[src/rtl/idli_sqi_arb_m.sv]
// Round-robin arbiter and transaction sequencer for the shared SQI SRAM port.
// Fetch (F) issues reads only; data (D) issues reads or writes. Each granted
// request becomes one complete SQI transaction: command, 24-bit address,
// dummy nibbles (reads only) and four data nibbles.
//
// Handshake: a requester raises req with its address/data and holds them
// until acp. acp is a one-cycle combinational pulse in an IDLE cycle, and the
// request is consumed on that clock edge. A req that drops before acp is
// simply never granted. Requests seen outside IDLE are ignored until IDLE.
module idli_sqi_arb_m #(
  parameter logic [7:0] CMD_RD    = 8'h03,
  parameter logic [7:0] CMD_WR    = 8'h02,
  parameter int         DUMMY_NIB = 2
) (
  input  logic        i_sab_gck,
  input  logic        i_sab_rst,
  input  logic        i_sab_f_req,
  input  logic [15:0] i_sab_f_addr,
  output logic        o_sab_f_acp,
  input  logic        i_sab_d_req,
  input  logic        i_sab_d_wr,
  input  logic [15:0] i_sab_d_addr,
  input  logic [15:0] i_sab_d_wdata,
  output logic        o_sab_d_acp,
  output logic        o_sab_sqi_sck,
  output logic        o_sab_sqi_cs,
  output logic        o_sab_sqi_mode,
  output logic [3:0]  o_sab_sqi_data,
  input  logic [3:0]  i_sab_sqi_data,
  output logic [15:0] o_sab_rd_data,
  output logic        o_sab_rd_vld,
  output logic        o_sab_rd_src,
  output logic        o_sab_busy,
  output logic [2:0]  o_sab_state
);

  typedef enum logic [2:0] {
    ST_IDLE  = 3'd0,
    ST_CMD   = 3'd1,
    ST_ADDR  = 3'd2,
    ST_DUMMY = 3'd3,
    ST_DATA  = 3'd4,
    ST_DESEL = 3'd5
  } state_t;

  localparam logic [2:0] DUMMY_LAST = 3'(DUMMY_NIB - 1);

  state_t      state_q, state_d;
  logic [2:0]  cnt_q, cnt_d;
  logic        last_d_q;
  logic        wr_q, wr_n;
  logic        src_q;
  logic [15:0] addr_q, addr_n;
  logic [15:0] wdata_q, wdata_n;
  logic [15:0] rd_buf_q;
  logic        idle;
  logic [7:0]  cmd_byte;
  logic [23:0] addr24;
  logic [3:0]  nib_d;
  logic        mode_d;
  logic        active_d;

  // Arbitration: on a tie the requester not granted last wins.
  assign idle        = (state_q == ST_IDLE) && !i_sab_rst;
  assign o_sab_f_acp = idle && i_sab_f_req && (!i_sab_d_req || last_d_q);
  assign o_sab_d_acp = idle && i_sab_d_req && (!i_sab_f_req || !last_d_q);
  assign o_sab_state = state_q;

  // Next state, capture values and the pad values for the next cycle.
  always_comb begin
    state_d = state_q;
    cnt_d   = cnt_q + 3'd1;
    unique case (state_q)
      ST_IDLE: begin
        cnt_d = 3'd0;
        if (o_sab_f_acp || o_sab_d_acp) state_d = ST_CMD;
      end
      ST_CMD: if (cnt_q == 3'd1) begin
        state_d = ST_ADDR;
        cnt_d   = 3'd0;
      end
      ST_ADDR: if (cnt_q == 3'd5) begin
        state_d = wr_q ? ST_DATA : ST_DUMMY;
        cnt_d   = 3'd0;
      end
      ST_DUMMY: if (cnt_q == DUMMY_LAST) begin
        state_d = ST_DATA;
        cnt_d   = 3'd0;
      end
      ST_DATA: if (cnt_q == 3'd3) begin
        state_d = ST_DESEL;
        cnt_d   = 3'd0;
      end
      ST_DESEL: begin
        state_d = ST_IDLE;
        cnt_d   = 3'd0;
      end
      default: begin
        state_d = ST_IDLE;
        cnt_d   = 3'd0;
      end
    endcase

    // Values the capture registers will hold once this edge is taken.
    wr_n    = wr_q;
    addr_n  = addr_q;
    wdata_n = wdata_q;
    if (o_sab_d_acp) begin
      wr_n    = i_sab_d_wr;
      addr_n  = i_sab_d_addr;
      wdata_n = i_sab_d_wdata;
    end else if (o_sab_f_acp) begin
      wr_n   = 1'b0;
      addr_n = i_sab_f_addr;
    end

    cmd_byte = wr_n ? CMD_WR : CMD_RD;
    addr24   = {8'h00, addr_n};
    nib_d    = 4'h0;
    unique case (state_d)
      ST_CMD:  nib_d = cnt_d[0] ? cmd_byte[3:0] : cmd_byte[7:4];
      ST_ADDR: begin
        case (cnt_d)
          3'd0:    nib_d = addr24[23:20];
          3'd1:    nib_d = addr24[19:16];
          3'd2:    nib_d = addr24[15:12];
          3'd3:    nib_d = addr24[11:8];
          3'd4:    nib_d = addr24[7:4];
          default: nib_d = addr24[3:0];
        endcase
      end
      ST_DATA: if (wr_n) begin
        case (cnt_d[1:0])
          2'd0:    nib_d = wdata_n[7:4];
          2'd1:    nib_d = wdata_n[3:0];
          2'd2:    nib_d = wdata_n[15:12];
          default: nib_d = wdata_n[11:8];
        endcase
      end
      default: nib_d = 4'h0;
    endcase

    active_d = (state_d == ST_CMD) || (state_d == ST_ADDR) ||
               (state_d == ST_DUMMY) || (state_d == ST_DATA);
    mode_d   = (state_d == ST_DUMMY) || ((state_d == ST_DATA) && !wr_n);
  end

  // State, captured request, registered pad outputs and read assembly.
  always_ff @(posedge i_sab_gck) begin
    if (i_sab_rst) begin
      state_q        <= ST_IDLE;
      cnt_q          <= 3'd0;
      last_d_q       <= 1'b1;
      wr_q           <= 1'b0;
      src_q          <= 1'b0;
      addr_q         <= 16'h0000;
      wdata_q        <= 16'h0000;
      rd_buf_q       <= 16'h0000;
      o_sab_sqi_sck  <= 1'b0;
      o_sab_sqi_cs   <= 1'b1;
      o_sab_sqi_mode <= 1'b0;
      o_sab_sqi_data <= 4'h0;
      o_sab_rd_data  <= 16'h0000;
      o_sab_rd_vld   <= 1'b0;
      o_sab_rd_src   <= 1'b0;
      o_sab_busy     <= 1'b0;
    end else begin
      state_q        <= state_d;
      cnt_q          <= cnt_d;
      wr_q           <= wr_n;
      addr_q         <= addr_n;
      wdata_q        <= wdata_n;
      o_sab_sqi_sck  <= active_d;
      o_sab_sqi_cs   <= !active_d;
      o_sab_sqi_mode <= mode_d;
      o_sab_sqi_data <= nib_d;
      o_sab_busy     <= (state_d != ST_IDLE);
      o_sab_rd_vld   <= 1'b0;
      if (o_sab_f_acp || o_sab_d_acp) begin
        last_d_q <= o_sab_d_acp;
        src_q    <= o_sab_d_acp;
      end
      if ((state_q == ST_DATA) && !wr_q) begin
        case (cnt_q[1:0])
          2'd0: rd_buf_q[7:4]   <= i_sab_sqi_data;
          2'd1: rd_buf_q[3:0]   <= i_sab_sqi_data;
          2'd2: rd_buf_q[15:12] <= i_sab_sqi_data;
          default: begin
            o_sab_rd_data <= {rd_buf_q[15:12], i_sab_sqi_data, rd_buf_q[7:0]};
            o_sab_rd_src  <= src_q;
            o_sab_rd_vld  <= 1'b1;
          end
        endcase
      end
    end
  end

endmodule

[config.mk]
export PLATFORM = asap7
export DESIGN_NAME = idli_sqi_arb_m
export DESIGN_NICKNAME = d
export VERILOG_FILES = /design/src/rtl/idli_sqi_arb_m.sv
export SDC_FILE = /design/constraint.sdc
export NUM_CORES = 1
export LEC_CHECK = 0
export ABC_AREA = 1
export BUFFER_PORTS_ARGS = -buffer_cell BUFx2_ASAP7_75t_R
export CORE_UTILIZATION = 57
export CORNER = BC
export DETAILED_ROUTE_END_ITERATION = 12
export GPL_TIMING_DRIVEN = 0
export HOLD_SLACK_MARGIN = 6.0
export PLACE_DENSITY = 0.93
export SLEW_MARGIN = 30
export SYNTH_ARGS = -nofsm -noshare
export SYNTH_HDL_FRONTEND = slang
export SYNTH_SLANG_ARGS = --single-unit
[constraint.sdc]
# times in ps, capacitances in fF
create_clock -name i_sab_gck -period 250 [get_ports i_sab_gck]
set_input_delay 0 -clock i_sab_gck [delete_from_list [all_inputs] [get_ports i_sab_gck]]
set_output_delay 0 -clock i_sab_gck [all_outputs]
set_load 0.5 [all_outputs]
==> results of run 1 <==
==> power by group <==
group          total, W  switching, W  internal [W]  leakage, nW
clock network  0.000407      0.000180      0.000227         1.99
logic          0.000320      0.000171      0.000150         41.8
registers      0.000516    0.00000939      0.000506         12.9
==> final cells by class <==
type / count / area [µm²] / share of cell area
sequential: 79 / 23.04 / 0.2622
inverter: 74 / 3.470 / 0.03949
multi-input combinational: 339 / 35.02 / 0.3985
clock inverter: 1 / 0.1166 / 0.001327
buffer: 29 / 2.712 / 0.03086
timing repair buffer: 260 / 19.06 / 0.2169
tap: 78 / 2.274 / 0.02588
clock buffer: 15 / 2.187 / 0.02489
==> worst max-delay path, cell delays in order (launching register included) <==
cell	delay, ps
DFFHQNx1	42
BUFx6f	20
NAND3x2	19
NOR2x2	15
NAND2x2	20
BUFx6f	21
NOR2x1	10
BUFx2	15
AOI21x1	9
BUFx2	17
NAND2x1	8
NAND2x1	15
OAI21x1	10
AOI21x1	11
==> final timing paths <==
check	cells past startpoint	to	start	slack [ps]
setup reg to reg	13	o_sab_sqi_data[3]$_SDFF_PP0_	o_sab_state[1]$_SDFF_PP0_	-2
setup / recovery	13	o_sab_sqi_data[3]$_SDFF_PP0_	o_sab_state[1]$_SDFF_PP0_	-2
hold reg to reg	2	wdata_q[2]$_SDFF_PP0_	wdata_q[2]$_SDFF_PP0_	48
hold / removal	5	o_sab_rd_data[11]$_SDFFE_PP0P_	i_sab_sqi_data[3]	7
==> Yosys cell counts <==
cell type / count / share of area
NOR2x1: 80 / 0.11
OA211x2: 29 / 0.053
AND4x1: 1 / 0.0016
XOR2x2: 2 / 0.0050
AND2x4: 1 / 0.0023
DFFHQNx1: 79 / 0.36
INVx1: 64 / 0.044
NOR3x1: 3 / 0.0075
NOR3x2: 1 / 0.0045
NOR2x2: 8 / 0.018
AND2x2: 22 / 0.030
AO32x1: 2 / 0.0036
NAND2x2: 7 / 0.016
INVx2: 6 / 0.0055
AO21x1: 26 / 0.035
AOI21x1: 40 / 0.073
NAND2x1: 74 / 0.10
BUFx2: 16 / 0.018
BUFx3: 7 / 0.0095
BUFx6f: 6 / 0.014
INVx4: 2 / 0.0027
NAND3x1: 5 / 0.012
INVx3: 2 / 0.0023
OAI21x1: 21 / 0.038
AOI22x1: 4 / 0.0091
AO22x1: 1 / 0.0020
NAND3x2: 2 / 0.0091
AND3x1: 8 / 0.011
OAI22x1: 2 / 0.0045
==> stage by stage <==
step / hold WS [ps] / utilization / setup TNS, ps / worst slack (ps) / instances
floorplan: 5.086 / - / 0 / 35.70 / 521
global placement: 19.02 / 0.6525 / 0 / 23.47 / 685
detailed placement: 19.49 / 0.6525 / 0 / 20.57 / 685
CTS: -18.64 / 0.7674 / 0 / 4.217 / 845
global route: 6.634 / 0.7885 / -14.98 / -6.154 / 875
finish: 7.326 / 0.7885 / -2.963 / -1.704 / 875
==> routing by layer <==
metal  track usage  part of all wire
M2          0.2229              0.29
M3          0.2787              0.55
M4         0.03527              0.10
M5         0.03695             0.056
M6               0                 0
M7               0            0.0017
==> cell families after synthesis <==
kind of cell	count (synthesis)	share of synthesized area
and+or+nand+nor	212	0.3224
buffers and inverters	103	0.09541
DFF	79	0.3589
xor gates and xnor gates	2	0.004998
AOI/OAI and AO/OA	125	0.2183
==> timing repair <==
action,CTS,global route
hold buffers,144,27
resized for setup,0,2
endpoints found under the hold margin,64,26
setup endpoints to repair,0,3
setup buffers,0,3
==> flip-flops by register name (all words and copies together), names as in the netlist <==
signal and flops:
wr_q 1, src_q 1, o_sab_state 3, o_sab_rd_data 16, o_sab_sqi_mode 1, cnt_q 3, o_sab_sqi_cs 1, o_sab_rd_src 1
rd_buf_q 12, wdata_q 16, addr_q 16, o_sab_rd_vld 1, last_d_q 1, o_sab_sqi_sck 1, o_sab_sqi_data 4, o_sab_busy 1
==> flow_summary.json, run 1 <==
{
  "status": "finished with violations",
  "violations": "negative setup slack",
  "fin_area_um2": 87.87,
  "hpwl_um": 949.5,
  "start_kind": "register",
  "wl_m2_um": 517,
  "route.m4.wl_um": 180,
  "endpoint_kind": "register",
  "antenna_left": 0,
  "wl_per_cell_um": 2.043,
  "synth_cell_type_count": 29,
  "cp.arrival_ps": 289,
  "finalClockSkew_ps": 4.129,
  "fp.coreArea_um2": 111.5,
  "seq_area_frac_synth": 0.3589,
  "drtIter0Drc": 143,
  "p_per_area_nw_per_um2": 14150,
  "drt-pass1-iter-count": 5,
  "timing_hold_violations_final": 0,
  "num-fill-cells": 375,
  "path_clk_slew_ps": 31,
  "placed_cell_area_um2": 72.73,
  "postSynthCellCount": 521,
  "antenna_cells": 0,
  "nets": 849,
  "ir_worst_vdd_uv": 5727,
  "m3_length_um": 985,
  "p_leak_nw": 56.67,
  "path_class": "register to register",
  "clk-insertion-delay-late_ps": 50,
  "final_layout_size_suffix_gt1_frac": 0.4856,
  "dr_total_vias": 5788,
  "clockBufferDepth": 2,
  "period_needed_ps": 251.7,
  "rows": 39,
  "max_freq_mhz": 3973,
  "setup_violations": 2,
  "grt_max_degree": 14,
  "place_congestion": 0.5604,
  "finalMaxSlewViolations": 0,
  "initial_core_util": 0.5759,
  "cts_tree": "done",
  "ys_ff_latch": 79,
  "pin_count": 88,
  "relSlewSlack": 0.8188,
  "via_per_inst": 6.615,
  "synthesis.area_um2": 64.18,
  "hold_path_class": "input port to register",
  "layout_commonest_cell": "BUFx2",
  "grt_pass1_vias": 5274,
  "cts_inserted_buffers": 9,
  "layout_common_cells": "285 x BUFx2, 80 x NOR2x1, 79 x DFFHQNx1",
  "max_cap_violations": 0,
  "grt_pass1_wl_mm": 2.453,
  "cts-root-buf": "BUFx2",
  "drt-total-wl_mm": 1.788,
  "clock-sinks": 79,
  "worst_slack_ps": -1.704,
  "drc": 0,
  "track_usage": 0.1191,
  "syn-num-nets": 578,
  "die_h_um": 12.61,
  "totalPowerFinal_w": 0.001243,
  "cts_max_level": 3,
  "areaGrowthSynthToFinish_pct": 36.92,
  "fp.dieW_um": 12.61,
  "die_area_um2": 159.0,
  "gr-total-overflow": 0,
  "tightest_slew_ps": 57.98,
  "post_synth.cell_area_avg_um2": 0.1232,
  "cp.required_ps": 287,
  "ys_warn_count": 1,
  "fin_crit_sh": 1.007,
  "io_buffer_count": 86,
  "cp_max_fo": 10
}
No activity file was read; power rests on OpenSTA's default activity.
==> inputs of run 2 (changes only) <==
- CORE_ASPECT_RATIO: default -> 0.9
- TNS_END_PERCENT: default -> 5
==> run 2 against run 1 <==
  * The run now ends clean
  * Critical path depth unchanged
  * Sequential power about the same
  * Routed wire length decreased by 1.0%
  * Register-to-register slack improved by 5 ps
  * First-iteration DRC count decreased by 31%
  * Sequential cell count unchanged
  * Final area decreased by 0.18%
==> flow_summary.json, run 2 (synthesized netlist as in run 1, its figures left out) <==
{
  "worst_slack_ps": 3.624,
  "nets": 849,
  "timing_hold_violations_final": 0,
  "grt_max_degree": 18,
  "relSlewSlack": 0.8158,
  "grt_pass1_wl_mm": 2.534,
  "final_layout_size_suffix_gt1_frac": 0.4856,
  "reg2reg_to": "o_sab_sqi_data[1]$_SDFF_PP0_",
  "path_cells": "BUFx6f -> NAND3x2 -> NOR2x2 -> NAND2x2 -> BUFx6f -> NOR2x1 -> BUFx2 -> AOI21x1 -> BUFx2 -> NAND2x1 -> NAND2x1 -> OAI21x1 -> AOI21x1",
  "max_freq_mhz": 4059,
  "cts-root-buf": "BUFx4",
  "placed_cell_area_um2": 72.55,
  "m3_length_um": 976,
  "layout_common_cells": "273 x BUFx2, 80 x NOR2x1, 79 x DFFHQNx1",
  "tightest_slew_ps": 58.95,
  "status": "completed",
  "reg_top3": "addr_q (16), o_sab_rd_data (16), wdata_q (16)",
  "ff2ff_setup_slack_ps": 4,
  "cp_num_buf_inv": 4,
  "die_area_um2": 159.1,
  "drt-total-wl_mm": 1.770,
  "whs_path_depth": 6,
  "initial_core_util": 0.5936,
  "cts_inserted_buffers": 9,
  "path_clk_slew_ps": 23,
  "slowest_delay_ps": 41,
  "p_per_area_nw_per_um2": 13350,
  "fin_crit_sh": 0.9855,
  "areaGrowthSynthToFinish_pct": 36.67,
  "clock-sinks": 79,
  "max_cap_violations": 0,
  "grtUsagem2": 0.2451,
  "wl_m2_um": 534,
  "preCtsSetupSlack_ps": 21.01,
  "pin_count": 88,
  "rr_startpoint": "o_sab_state[2]$_SDFF_PP0_",
  "use_m3": 0.2725,
  "cts_tree": "done",
  "die_h_um": 12.07,
  "setup_violations": 0,
  "cp.arrival_ps": 286,
  "hpwl_um": 958,
  "cp.required_ps": 290,
  "gr-total-overflow": 0,
  "grtUsagem4": 0.03318,
  "fp.coreArea_um2": 108.1,
  "cp_max_fo": 10,
  "place_congestion": 0.5831,
  "worstHoldStart": "i_sab_f_addr[6]",
  "drt-pass1-iter-count": 4,
  "grt_pass1_vias": 5381,
  "via_per_inst": 6.595,
  "clockBufferDepth": 2,
  "crit_path_top_delay_cell": "DFFHQNx1",
  "hold_path_class": "input port to register",
  "endpoint_kind": "register",
  "grt-busiest-layer": "M3",
  "io_buffer_count": 86,
  "r2r_cells": 13,
  "fp.dieW_um": 13.19,
  "finalMaxSlewViolations": 0,
  "wl_per_cell_um": 2.037,
  "cts_max_level": 3,
  "hold_path_end": "addr_q[6]$_SDFF_PP0_",
  "fin_hold_ws_ps": 6.604,
  "antenna_left": 0,
  "drc": 0,
  "ir_worst_vdd_uv": 6264,
  "route.m4.wl_um": 182,
  "dr_total_vias": 5731,
  "p_leak_nw": 56.16,
  "fin_area_um2": 87.71,
  "period_needed_ps": 246.4,
  "layout_commonest_cell": "BUFx2",
  "drtIter0Drc": 99,
  "start_kind": "register",
  "antenna_cells": 0,
  "track_usage": 0.1233,
  "finalClockSkew_ps": 3.852,
  "rows": 36,
  "path_class": "register to register",
  "cpLargestDelayFamily": "simple AND/OR/NAND/NOR gates",
  "clk-insertion-delay-late_ps": 51
}
==> run 2: metrics by stage <==
stage / setup TNS [ps] / utilization / cells / total power (W)
2_1_floorplan: 0 / - / 521 / 0.0007154
4_1_cts: 0 / 0.7880 / 836 / 0.001132
3_5_place_dp: 0 / 0.6710 / 679 / 0.0007616
6_report: 0 / 0.8112 / 869 / 0.001171
5_1_grt: -2.540 / 0.8112 / 869 / 0.001190
3_3_place_gp: 0 / 0.6710 / 679 / 0.0007580
==> run 2: what timing repair did <==
| item | in CTS | in global routing |
|---|---|---|
| hold buffers | 141 | 30 |
| setup buffers | 0 | 3 |
| setup endpoints to repair | 0 | 3 |
| gates resized for setup | 0 | 2 |
| endpoints found under the hold margin | 64 | 24 |
==> run 2: worst max path at each step <==
stage                                         start                           end  slack [ps]  cells after the start
final                     o_sab_state[2]$_SDFF_PP0_  o_sab_sqi_data[1]$_SDFF_PP0_           4                     13
after global routing      o_sab_state[2]$_SDFF_PP0_  o_sab_sqi_data[1]$_SDFF_PP0_          -2                     13
after CTS                 o_sab_state[2]$_SDFF_PP0_  o_sab_sqi_data[3]$_SDFF_PP0_           6                     13
after detailed placement        cnt_q[0]$_SDFF_PP0_  o_sab_sqi_data[0]$_SDFF_PP0_          21                     11
after global placement          cnt_q[0]$_SDFF_PP0_  o_sab_sqi_data[0]$_SDFF_PP0_          23                     11
after floorplan                 cnt_q[0]$_SDFF_PP0_       o_sab_sqi_cs$_SDFF_PP1_          36                     10
==> run 2: layer usage <==
layer / vias up / part of all wire
M1: 2189 / -
M2: 2997 / 0.30
M3: 469 / 0.55
M4: 76 / 0.10
M5: 0 / 0.042
M6: 0 / 0
M7: - / 0
==> run 2: layout make-up <==
class / instances / area (µm²)
timing repair buffer: 260 / 19.00
buffer: 29 / 2.712
clock inverter: 7 / 1.458
clock buffer: 9 / 0.9185
inverter: 74 / 3.470
multi-input combinational: 339 / 35.02
sequential: 79 / 23.04
fill: 378 / 20.41
tap: 72 / 2.100
==> run 2: power by group <==
| group | internal (W) | leakage (nW) | switching (W) |
|---|---|---|---|
| combinational | 0.000148 | 41.8 | 0.000168 |
| sequential | 0.000506 | 12.9 | 0.00000947 |
| clock | 0.000117 | 1.42 | 0.000223 |
| total | 0.000770 | 56.2 | 0.000401 |
==> run 2: worst reg2reg max path, stage delays in order, from the launching register on <==
cell and delay, ps:
DFFHQNx1 41, BUFx6f 21, NAND3x2 21, NOR2x2 16, NAND2x2 19, BUFx6f 21
NOR2x1 14, BUFx2 15, AOI21x1 10, BUFx2 18, NAND2x1 9, NAND2x1 12
OAI21x1 9, AOI21x1 11
==> inputs of run 3 (changes only) <==
- REMOVE_ABC_BUFFERS: default -> 1
==> run 3 against run 2 <==
  * The flow now finishes with violations (negative setup slack)
  * Critical path depth down 4
  * Clock skew about the same
  * Global-route usage grew 0.59 points
  * Clock-buffer cell count is 4 higher
  * Critical path type unchanged
  * Critical endpoint unchanged
  * Largest cell class unchanged
  * Largest power group unchanged
==> flow_summary.json, run 3 (synthesized netlist as in run 1, its figures left out) <==
{
  "initial_core_util": 0.5936,
  "hold_path_class": "input port to register",
  "grt_max_degree": 56,
  "path_class": "register to register",
  "fin_crit_sh": 1.012,
  "ir_worst_vdd_uv": 11630,
  "hold_path_end": "wdata_q[7]$_SDFF_PP0_",
  "pin_count": 88,
  "worst_slack_ps": -3.014,
  "track_usage": 0.1293,
  "max_freq_mhz": 3952,
  "placed_cell_area_um2": 69.97,
  "tightest_slew_ps": 144.4,
  "areaGrowthSynthToFinish_pct": 31.83,
  "drt-pass1-iter-count": 4,
  "die_h_um": 12.07,
  "wl_m2_um": 524,
  "rsz0062_at_grt": "yes",
  "via_per_inst": 6.838,
  "r2r_cells": 9,
  "fp.coreArea_um2": 108.1,
  "fin_area_um2": 84.61,
  "relSlewSlack": 0.5488,
  "cts_inserted_buffers": 9,
  "ff2ff_setup_slack_ps": -3,
  "final_layout_size_suffix_gt1_frac": 0.4596,
  "start_kind": "register",
  "gr-total-overflow": 0,
  "reg_top3": "addr_q (16), o_sab_rd_data (16), wdata_q (16)",
  "period_needed_ps": 253.0,
  "wl_per_cell_um": 2.196,
  "io_buffer_count": 87,
  "post-place-cells": 651,
  "clk-insertion-delay-late_ps": 49,
  "clock-sinks": 79,
  "setup_violations": 3,
  "p_leak_nw": 53.96,
  "timing_hold_violations_final": 0,
  "endpoint_kind": "register",
  "drtIter0Drc": 108,
  "max_cap_violations": 0,
  "worstHoldStart": "i_sab_rst",
  "layout_common_cells": "231 x BUFx2, 81 x NOR2x1, 76 x DFFHQNx1",
  "final_cells": 827,
  "dr_total_vias": 5655,
  "m3_length_mm": 1.001,
  "antenna_left": 0,
  "antenna_cells": 0,
  "grt_pass1_vias": 5398,
  "cp.required_ps": 289,
  "cts_tree": "done",
  "grt_pass1_wl_mm": 2.623,
  "setup_tns_ps": -7.059,
  "nets": 807,
  "p_per_area_nw_per_um2": 14180,
  "die_area_um2": 159.1,
  "drc": 0,
  "cp.arrival_ps": 292,
  "finalMaxSlewViolations": 0,
  "clockBufferDepth": 2,
  "cts-root-buf": "BUFx4",
  "place_congestion": 0.5670,
  "cp_max_fo": 16,
  "hpwl_um": 844.1,
  "path_clk_slew_ps": 21,
  "layout_commonest_cell": "BUFx2",
  "rows": 36,
  "cts_max_level": 3,
  "rr_startpoint": "o_sab_state[2]$_SDFF_PP0_",
  "violations": "negative setup slack",
  "route.m4.wl_um": 195,
  "whs_path_depth": 2,
  "drt-total-wl_mm": 1.816,
  "totalPowerFinal_w": 0.001200,
  "reg2reg_to": "o_sab_sqi_data[1]$_SDFF_PP0_",
  "status": "finished with violations",
  "fp.dieW_um": 13.19,
  "finalClockSkew_ps": 3.812
}
==> run 3: final cells by class <==
type | instances | area (µm²)
tap | 72 | 2.100
inverter | 74 | 3.499
sequential | 79 | 23.08
clock buffer | 13 | 1.735
clock inverter | 3 | 0.2624
multi-input combinational | 343 | 35.69
timing repair buffer | 243 | 18.24
fill | 375 | 23.52
==> run 3: power by group <==
part / total, W / internal, W / switching, W
Combinational: 0.000316 / 0.000144 / 0.000172
Sequential: 0.000517 / 0.000507 / 0.0000106
Clock: 0.000367 / 0.000184 / 0.000183
==> run 3: layer usage <==
metal	track usage	up-vias	part of all wire
M3	0.2998	484	0.55
M4	0.04011	114	0.11
M5	0.04578	2	0.052
M1	-	2108	-
M2	0.2388	2947	0.29
M6	0	0	0
M7	0	-	0
==> run 3: worst max path at each step <==
stage	start	endpoint	depth (start not counted)
after global placement	o_sab_state[1]$_SDFF_PP0_	o_sab_sqi_data[2]$_SDFF_PP0_	10
after global routing	cnt_q[1]$_SDFF_PP0_	o_sab_sqi_data[1]$_SDFF_PP0_	9
final	o_sab_state[2]$_SDFF_PP0_	o_sab_sqi_data[1]$_SDFF_PP0_	9
after floorplan	o_sab_state[1]$_SDFF_PP0_	o_sab_sqi_data[2]$_SDFF_PP0_	10
after CTS	o_sab_state[2]$_SDFF_PP0_	o_sab_sqi_data[3]$_SDFF_PP0_	11
after detailed placement	o_sab_state[1]$_SDFF_PP0_	o_sab_sqi_data[2]$_SDFF_PP0_	10
==> run 3: timing repair <==
item / CTS / global route
hold buffers: 136 / 6
setup buffers: 7 / 7
resized for setup: 7 / 2
endpoints found under the hold margin: 57 / 8
cloned: 3 / 1
setup endpoints to repair: 49 / 17
pin swaps: 3 / 3
==> run 3: per-stage QoR <==
| step | hold WS [ps] | utilization | worst slack (ps) |
|---|---|---|---|
| floorplan | -5.266 | - | -40.58 |
| global placement | 19.47 | 0.6471 | -73.51 |
| detailed placement | 20.15 | 0.6471 | -78.09 |
| CTS | -4.321 | 0.7700 | 1.248 |
| global route | 4.911 | 0.7825 | -4.880 |
| finish | 4.758 | 0.7825 | -3.014 |
==> run 3: critical path, stage by stage, from the launching register on <==
cell and delay, ps:
DFFHQNx2 50, NAND3x2 30, NOR3x2 45, NAND2x1 30, OAI21x1 20, NOR2x1 14, NOR2x1 11, NAND2x1 12
AOI21x1 9, AOI21x1 10
